File: src/rtl/return_stack.sv
`default_nettype none
// ============================================================================
// Module      : return_stack
// Description : Bounded LIFO of return addresses for the single-cycle core.
//               JSB pushes PC+1, RET pops it back to the PC-source mux.
//               Registered storage, combinational top-of-stack read and
//               sticky overflow/underflow error flags.
// Ports       : clk        - single clock, rising edge
//               rst        - asynchronous active-high reset
//               push_stack - push push_data this cycle
//               pop_stack  - pop the top entry this cycle
//               push_data  - return address to push
//               top        - current top entry, 0 when empty
//               count      - number of valid entries
//               empty      - count == 0
//               full       - count == DEPTH
//               overflow   - sticky: push attempted while full
//               underflow  - sticky: pop attempted while empty
// Revision    : 1.0 - initial release
// ============================================================================
module return_stack #(
  parameter int DEPTH      = 8,
  parameter int ADDR_WIDTH = 12
) (
  input  logic                     clk,
  input  logic                     rst,
  input  logic                     push_stack,
  input  logic                     pop_stack,
  input  logic [ADDR_WIDTH-1:0]    push_data,
  output logic [ADDR_WIDTH-1:0]    top,
  output logic [$clog2(DEPTH):0]   count,
  output logic                     empty,
  output logic                     full,
  output logic                     overflow,
  output logic                     underflow
);

  localparam int c_IDX_W = $clog2(DEPTH);
  localparam int c_SP_W  = c_IDX_W + 1;

  localparam logic [c_SP_W-1:0]  c_SP_DEPTH = c_SP_W'(DEPTH);
  localparam logic [c_SP_W-1:0]  c_SP_ONE   = c_SP_W'(1);
  localparam logic [c_IDX_W-1:0] c_IDX_ONE  = c_IDX_W'(1);

  logic [ADDR_WIDTH-1:0] r_mem [DEPTH];
  logic [c_SP_W-1:0]     r_sp;
  logic                  r_overflow;
  logic                  r_underflow;

  logic                  w_empty;
  logic                  w_full;
  logic [c_IDX_W-1:0]    w_top_idx;
  logic                  w_push_only;
  logic                  w_pop_only;
  logic                  w_both;
  logic                  w_wr_en;
  logic [c_IDX_W-1:0]    w_wr_idx;
  logic                  w_sp_inc;
  logic                  w_sp_dec;

  assign w_empty = (r_sp == '0);
  assign w_full  = (r_sp == c_SP_DEPTH);

  // Index of the top entry. When the stack is full sp's low bits wrap to
  // zero, so the subtraction wraps to DEPTH-1, which is exactly the top slot.
  assign w_top_idx = r_sp[c_IDX_W-1:0] - c_IDX_ONE;

  assign w_push_only = push_stack & ~pop_stack;
  assign w_pop_only  = pop_stack & ~push_stack;
  assign w_both      = push_stack & pop_stack;

  // Push+pop replaces the top in place (legal when full). On an empty stack
  // it degenerates to a plain push into slot 0, which is also sp's low bits.
  assign w_wr_en  = (w_push_only & ~w_full) | w_both;
  assign w_wr_idx = (w_both & ~w_empty) ? w_top_idx : r_sp[c_IDX_W-1:0];

  assign w_sp_inc = (w_push_only & ~w_full) | (w_both & w_empty);
  assign w_sp_dec = w_pop_only & ~w_empty;

  always_ff @(posedge clk or posedge rst) begin
    if (rst) begin
      r_sp        <= '0;
      r_overflow  <= 1'b0;
      r_underflow <= 1'b0;
    end else begin
      if (w_sp_inc) begin
        r_sp <= r_sp + c_SP_ONE;
      end else if (w_sp_dec) begin
        r_sp <= r_sp - c_SP_ONE;
      end
      if (w_push_only & w_full) begin
        r_overflow <= 1'b1;
      end
      if (w_pop_only & w_empty) begin
        r_underflow <= 1'b1;
      end
    end
  end

  // Storage is never cleared: entries above sp are unobservable, so reset
  // only needs to collapse the pointer.
  always_ff @(posedge clk) begin
    if (w_wr_en && !rst) begin
      r_mem[w_wr_idx] <= push_data;
    end
  end

  assign top       = w_empty ? '0 : r_mem[w_top_idx];
  assign count     = r_sp;
  assign empty     = w_empty;
  assign full      = w_full;
  assign overflow  = r_overflow;
  assign underflow = r_underflow;

endmodule
`default_nettype wire

File: config.mk
export PLATFORM = ihp-sg13g2
export DESIGN_NAME = return_stack
export DESIGN_NICKNAME = d
export VERILOG_FILES = /design/src/rtl/return_stack.sv
export SDC_FILE = /design/constraint.sdc
export NUM_CORES = 1
export LEC_CHECK = 0
export ABC_AREA = 1
export BUFFER_PORTS_ARGS = -buffer_cell sg13g2_buf_2
export CORE_MARGIN = 25
export CORE_UTILIZATION = 46
export CTS_BUF_LIST = sg13g2_buf_8
export CTS_CLUSTER_SIZE = 8
export DETAILED_ROUTE_END_ITERATION = 8
export PLACE_DENSITY = 0.8
export SYNTH_ARGS = -nofsm -noshare
export SYNTH_HDL_FRONTEND = slang
export SYNTH_SLANG_ARGS = --single-unit
export TNS_END_PERCENT = 50
File: constraint.sdc
create_clock -name clk -period 1.3 [get_ports clk]
set_input_delay 0.13 -clock clk [delete_from_list [all_inputs] [get_ports clk]]
set_output_delay 0.13 -clock clk [all_outputs]
set_load 0.02 [all_outputs]
==> results.md, run 1 <==
* Run status: finished with violations
* Failing checks: fanout limit, setup timing
* Total number of nets in the final design at 760
* Internal power of the cells at 9.912 mW
* Kind of critical path: register to register
* Largest net degree at the start of global routing at 17
* Detailed-routing iteration count for the pre-antenna-repair pass at 4
* Synthesis-to-finish area growth at 36.35%
* Ant diodes at 0
* CTS tree: built
* Clk buf depth at 2
* Die outline area at about 0.035 mm2
* Worst setup SP type: register
* CP max FO at 8
* Via count of the first global-routing pass at roughly 4500
* Initial cell density of the core at between 40 and 50%
* Unrepaired setup endpoints after global routing: true
* Total of hold buffers inserted after clock tree synthesis at 0
* Start of the worst register-to-register path: count[0]
* Final weighted congestion of routability-driven global placement at 0.5394
* Worst r2r dst: r_mem[0][11]
* Die width at 188.1 um
* Share of total power in combinational logic at 40.4%
* Initial DRC Count at 380
* Root buffer selected by CTS: sg13g2_buf_8
* DRC violations left at 0
* Destination of the worst hold path: underflow
* Multiplexer share of the synthesized area at 0%
* Clock Power Share at 12.3%
* FF-to-FF setup slack at -0.28 ns
* Transition at the pin with the smallest max-transition slack at 0.2475 ns
* Total number of tap cells at 0
* Number of maximum-capacitance violations at 0
* Library cell with the largest summed area after synthesis: sg13g2_dfrbpq_1
* Number of max-fanout violations in the final report at 1
* Number of vias after detailed routing at around 4800
* Placed instance count at ~700
* Min setup slack post-route at -0.2775 ns
* Worst Path Required at between 1 and 1.5 ns
* Share of Yosys cell area claimed by the top area cell type at between 50% and 60%
* Mean cell area of the mapped netlist at 16.87 um2
* Slew headroom at 90.13%
* Cells taking the most area after synthesis: sg13g2_dfrbpq_1, sg13g2_o21ai_1, sg13g2_nand2_1, sg13g2_a22oi_1, sg13g2_a221oi_1
* Max Clk Rate at between 600 and 700 MHz
* Wire length on Metal2 at 11.56 mm
* Tightest Hold Check Type: input port to register
* Worst Setup End Kind: register
* Sum of net half-perimeters after detailed placement at between 10 and 15 mm
* Overflow left after global routing at 0
* Number of H-tree branching levels at 4
* Fraction of power consumed by sequential logic at 47.3%
* Initial antenna violation count at 0
* Worst reg-to-reg path cell count at 12
* Fraction of layout cells with a size suffix above 1 at between 20% and 30%
* Largest family of logic cells by synthesized area: compound AO/OA/AOI/OAI gates
* Crit path arrival time at around 1.7 ns
* Leakage power of the design at approximately 530 nW
* Clk Latency, worst-skew pair at between 0.2 and 0.25 ns
* Number of cells on the worst hold path at 3
* Simple-gate share of the synthesized area at 15.66%
* Number of buffers added by the clock tree synthesis step at 17
* Final Cycle Share at 121.3%
* All-layer global routing usage at 7.698%
* Net switching fraction of the power at approximately 31%
* Fin Hold WS at around 0.12 ns
* Number of buffer cells added on primary ports at 35
* Cell Count, Final, Fillers Out at between 700 and 800
* Startpoint of the tightest hold check path: pop_stack
* Clock transition at the registers of the reported paths at approximately 0.03 ns
* Final total power at 14.38 mW
* Clock period minus final worst setup slack at 1.578 ns
* Antenna Violating Nets Remaining at 0
* Clock Skew at 0.004952 ns
* Worst IR drop on VDD at 34.21 mV
* Worst-case setup slack after placement at -0.1378 ns
* Switching power of the nets at approximately 4.5 mW
* Yosys cell types at 26
* Vias per std cell at ~6.3
* Total standard cell area after synthesis at slightly below 0.009 mm2
* Count of boundary I/O pins at 36
* Summed negative setup slack over all endpoints at -20.81 ns
* Number of storage elements in the synthesis netlist at 102
* Wire length of the first global-routing pass at 31.62 mm
* Routed wire length on Metal4 at 2.038 mm
* Placeable core area at roughly 0.019 mm2
* Total power divided by cell area at between 1000 and 1500 mW/mm2
* Cells after Synth at 520
* Clock sink count at between 100 and 150
* Wire length per cell after detailed routing at ~30 um
* Metal3 Routed Length at between 8 and 9 mm
* Num rows at 36
* Number of endpoints with negative hold slack in the final report at 0
* Max Slew Vio Count at 0
* Sequential area share after synthesis at a little under three fifths
* Total detailed-routing wirelength at between 20 and 25 mm
* Endpoints failing setup at 112
* Yosys warnings at 1
* Parity-gate share of the synthesized area counting xor and xnor cells at less than 1%
* Die Span Y at roughly 190 um
* Fraction of the mapped netlist area in compound gates at ~20%
## registers in the layout, indices dropped and copies added, names as in the netlist
| signal | flops |
|---|---|
| overflow | 1 |
| r_mem | 96 |
| count | 4 |
| underflow | 1 |
## cell usage after synthesis (all sizes together)
cell type and count:
nand2b 8, nor3 1, a221oi 20, o21ai 118, a21oi 5, xor2 1, and3 5, inv 37
buf 31, a21o 3, nand3 10, xnor2 4, nor2 18, nand2 126, nand4 1, dfrbpq 102
a22oi 28, nor2b 1, tiehi 1
## cell type report
class,count,area [um2]
multi-input cells,349,3290
clock buffers,17,401.0
flip-flops and latches,102,5002
clock inverters,10,54.43
repair buffers,141,2273
fillers,842,6717
inverters,37,246.8
tie cells,96,696.7
## worst max-delay path by stage
stage	start	endpoint	slack, ns	cells past startpoint
6_report	count[0]	r_mem[0][11]	-0.28	12
3_3_place_gp	count[1]	r_mem[0][8]	-0.04	11
4_1_cts	count[1]	top[3]	-0.17	11
2_1_floorplan	count[2]	r_mem[6][0]	-0.04	10
3_5_place_dp	count[1]	r_mem[1][2]	-0.14	11
5_1_grt	count[0]	r_mem[5][2]	-0.37	12
## power groups by stage
stage | registers (mW) | logic, mW | clock network, mW
6_report | 6.80 | 5.80 | 1.77
5_1_grt | 6.88 | 6.25 | 1.89
4_1_cts | 6.73 | 5.12 | 1.78
3_5_place_dp | 6.75 | 4.28 | 0
3_3_place_gp | 6.70 | 4.15 | 0
2_1_floorplan | 6.60 | 2.65 | 0
## layout by cell type, fill, tap and decap left out, types with 5 or more instances in the layout
cell and n:
sg13g2_a21oi_1 5, sg13g2_o21ai_1 118, sg13g2_buf_2 44, sg13g2_tiehi 96, sg13g2_nand2_1 95, sg13g2_nor2_1 6, sg13g2_buf_4 9, sg13g2_inv_2 6
sg13g2_buf_8 52, sg13g2_a22oi_1 28, sg13g2_inv_1 36, sg13g2_buf_16 14, sg13g2_buf_1 39, sg13g2_dfrbpq_1 99, sg13g2_nor2_2 12, sg13g2_nand2b_1 8
sg13g2_nand3_1 10, sg13g2_a221oi_1 20, sg13g2_nand2_2 31
## cells by family after synthesis
family | count (synthesis)
AO/OA/AOI/OAI | 174
XOR/XNOR | 5
buffers and inverters | 68
flip-flops | 102
other | 1
AND/OR/NAND/NOR | 170
## worst max-delay path, stage by stage, from the launching register on
cell and delay [ns]:
sg13g2_dfrbpq_2 0.21, sg13g2_nor3_2 0.11, sg13g2_buf_2 0.11, sg13g2_inv_4 0.03
sg13g2_nor2_2 0.08, sg13g2_nor2_2 0.08, sg13g2_xnor2_1 0.14, sg13g2_nor2b_2 0.24
sg13g2_nand2_2 0.10, sg13g2_buf_8 0.12, sg13g2_buf_16 0.08, sg13g2_buf_1 0.07
sg13g2_o21ai_1 0.07
## metal layers
layer | global-route usage, % | vias up | share of wire (%)
Metal1 | - | 2235 | -
Metal2 | 20.02 | 2247 | 52
Metal3 | 11.26 | 283 | 39
Metal4 | 0.5452 | 4 | 9.2
Metal5 | 0 | - | 0.054
## what timing repair did
action,CTS,global route
gates resized for setup,85,65
pin swaps,19,23
gates cloned,0,0
setup endpoints to repair,102,113
setup buffers,23,20
hold endpoints to repair,0,0
## metrics by stage
| stage | area, um2 | util (%) |
|---|---|---|
| final | 11960 | 64.04 |
| after global routing | 11960 | 64.04 |
| after CTS | 11370 | 60.84 |
| after detailed placement | 10120 | 54.17 |
| after global placement | 10120 | 54.17 |
| after floorplan | 9488 | - |
Note: power is estimated with default switching activity, not from simulation.
==> run 2, diff against run 1 <==
--- a/config.mk
+++ b/config.mk
@@ -6,13 +6,15 @@
 export NUM_CORES = 1
 export LEC_CHECK = 0
 export ABC_AREA = 1
-export BUFFER_PORTS_ARGS = -buffer_cell sg13g2_buf_2
+export ABC_CLOCK_PERIOD_IN_PS = 1300
+export BUFFER_PORTS_ARGS = -buffer_cell sg13g2_buf_1
 export CORE_MARGIN = 25
 export CORE_UTILIZATION = 46
 export CTS_BUF_LIST = sg13g2_buf_8
 export CTS_CLUSTER_SIZE = 8
 export DETAILED_ROUTE_END_ITERATION = 8
 export PLACE_DENSITY = 0.8
+export SETUP_SLACK_MARGIN = 0.3
 export SYNTH_ARGS = -nofsm -noshare
 export SYNTH_HDL_FRONTEND = slang
 export SYNTH_SLANG_ARGS = --single-unit
==> run 2 against run 1 <==
The flow still finishes with violations (fanout limit, setup timing). Sequential cell count stayed put. Wire length is 7.1% lower. Critical path depth stayed put. Clock skew hardly changed. Hold slack better by 0.032 ns. Via count is 2.4% lower. Highest routed layer unchanged.
==> results.md, run 2 (synthesis gave the netlist of run 1 again) <==
* Transition at the pin with the smallest max-transition slack at 0.2508 ns (+0.003290 ns)
* Total number of nets in the final design at 768 (+1.1%)
* Clock period minus final worst setup slack at 1.536 ns (-0.04112 ns)
* Worst setup SP type: register
* Final non-filler cell area at 0.01166 mm2 (-2.5%)
* Cell Count, Final, Fillers Out at 760 (+1.1%)
* Overflow left after global routing at 0 (unchanged)
* Tightest Hold Check Type: input port to register
* Placeable core area at 0.01868 mm2 (unchanged)
* Most used cell, CP: sg13g2_nor2_2
* Antenna Violating Nets Remaining at 0 (unchanged)
* Die Span Y at 188.1 um (unchanged)
* Biggest cell delay along the critical path at 0.20 ns (-0.04 ns)
* Final weighted congestion of routability-driven global placement at 0.5183 (-3.9%)
* Fraction of layout cells with a size suffix above 1 at 18.82% (-5.0 points)
* Ant diodes at 0 (unchanged)
* Placed instance count at 697 (+1.0%)
* Storage cell area at 0.005002 mm2 (unchanged)
* Initial cell density of the core at 46.97% (unchanged)
* Clock Skew at 0.005368 ns (+0.0004155 ns)
* Max Slew Vio Count at 0 (unchanged)
* Unrepaired setup endpoints after global routing: true
* Clock sink count at 102 (unchanged)
* Kind of critical path: register to register
* Number of maximum-capacitance violations at 0 (unchanged)
* Run status: finished with violations
* Number of max-fanout violations in the final report at 1 (unchanged)
* DRC violations left at 0 (unchanged)
* Wire length per cell after detailed routing at 27.09 um (-8.1%)
* Count of fill cells added during filler insertion at 871 (+3.4%)
* Final Util at 62.41% (-1.6 points)
* CP max FO at 8 (unchanged)
* Sum of net half-perimeters after detailed placement at 14.27 mm (-1.9%)
* Final total power at 13.97 mW (-2.8%)
* Min setup slack post-route at -0.2364 ns (+0.04112 ns)
* Die width at 188.1 um (unchanged)
* Max Clk Rate at 650.9 MHz (+2.7%)
* Root buffer selected by CTS: sg13g2_buf_8
* Number of H-tree branching levels at 4 (unchanged)
* CTS tree: built
* Die outline area at 0.03539 mm2 (unchanged)
* Most common cell after layout, fill and taps aside: sg13g2_o21ai_1
* Worst IR drop on VDD at 26.44 mV (-23%)
* Initial antenna violation count at 0 (unchanged)
* Summed negative setup slack over all endpoints at -20.57 ns (+0.2341 ns)
* Total detailed-routing wirelength at 20.59 mm (-7.1%)
* Num rows at 36 (unchanged)
* Slew headroom at 90.00% (-0.13 points)
* Total number of tap cells at 0 (unchanged)
* Worst Path Required at 1.38 ns (-0.02 ns)
* Total power divided by cell area at 1198 mW/mm2 (-0.31%)
* Synthesis-to-finish area growth at 32.88%
* Clock transition at the registers of the reported paths at 0.03 ns (about the same)
* Number of buffers added by the clock tree synthesis step at 17 (unchanged)
* Failing checks: fanout limit, setup timing
* Crit-path cells: buf_8 > nor2_2 > nor2_2 > nor2_2 > inv_2 > buf_1 > a22oi_1 > inv_2 > nor2_2 > nand2_2 > buf_4 > o21ai_1
* Largest register by flop count: r_mem
* Worst Setup End Kind: register
* Detailed-routing iteration count for the pre-antenna-repair pass at 7 (+3)
* Crit path arrival time at 1.62 ns (-0.06 ns)
* Area of placed instances at 0.01020 mm2 (+0.77%)
* Wire length of the first global-routing pass at 30.60 mm (-3.2%)
* Count of boundary I/O pins at 36 (unchanged)
* Via count of the first global-routing pass at 4344 (-4.2%)
* Commonest non-fill, non-tap cells in the layout: sg13g2_o21ai_1, sg13g2_nand2_1, sg13g2_dfrbpq_1
* Number of endpoints with negative hold slack in the final report at 0 (unchanged)
* Clk buf depth at 2 (unchanged)
* Endpoints failing setup at 112 (unchanged)
* Number of vias after detailed routing at 4655 (-2.4%)
* Flip-flop count of the largest register after layout at 96 (unchanged)
* Vias per std cell at 6.125 (-3.4%)
* Largest net degree at the start of global routing at 17 (unchanged)
* Combined area of the multi-input logic cells at 0.003257 mm2 (-0.99%)
* All-layer global routing usage at 7.494% (-0.20 points)
* Leakage power of the design at 535.3 nW (+1.3%)
* Worst reg-to-reg path cell count at 12 (unchanged)
* Worst-path cell with the longest stage delay: sg13g2_dfrbpq_2
* Initial DRC Count at 337 (-11%)
* Final Cycle Share at 118.2% (-3.2 points)
* Number of buffer cells added on primary ports at 35 (unchanged)
* Number of cells on the worst hold path at 4 (+1)
* Clk Latency, worst-skew pair at 0.23 ns (about the same)
-- run 2: cell types whose count changed in the layout (fill, tap and decap cells not counted), sizes merged --
cell / delta
buf: +8
-- run 2: path summary, 6_finish.rpt --
path | endpoint | slack, ns | start
setup / recovery | r_mem[2][10] | -0.24 | count[1]
max in group asynchronous | count[1] | 0.99 | rst
min in group asynchronous | count[0] | 0.29 | rst
setup reg to reg | r_mem[2][10] | -0.24 | count[1]
hold / removal | underflow | 0.15 | push_stack
hold reg to reg | underflow | 0.28 | underflow
-- run 2: per-layer routing --
metal,part of all wire (%),wire length (um),GRT usage (%),vias to the layer above
Metal4,8.3,1711,0.2354,2
Metal3,40,8207,10.86,254
Metal2,52,10650,19.93,2150
Metal1,-,-,-,2249
Metal5,0.083,17,0,-
-- run 2: worst max-delay path, delay by kind of cell (launching register included) --
family	cells	cell delay, ns
simple gates	5	0.46
buf+inv	5	0.44
flops	1	0.20
compound gates	2	0.28
-- run 2: timing repair --
action / CTS / global route
hold buffers: 0 / 0
pin swaps: 17 / 13
endpoints found under the hold margin: 0 / 0
setup endpoints to repair: 114 / 115
gates cloned: 0 / 0
setup buffers: 26 / 10
resized for setup: 83 / 22
-- run 2: final cells by class --
type	instances	share of cell area, %
Clock buffer	17	3.439
Sequential cell	102	42.90
Multi-Input combinational cell	349	27.93
Inverter	37	2.039
Timing Repair Buffer	149	17.24
Clock inverter	10	0.4669
Tie cell	96	5.976
-- run 2: power by group --
group | switching, mW | internal, mW
Combinational | 2.99 | 2.48
Sequential | 0.549 | 6.19
Clock | 0.789 | 0.977
Total | 4.33 | 9.64
-- run 2: metrics by stage --
step	hold slack, ns	worst slack, ns
finish	0.1536	-0.2364
global route	0.1842	-0.3173
CTS	0.1439	-0.1728
detailed placement	0.2741	-0.06452
global placement	0.2697	-0.02711
floorplan	0.2429	-0.03798
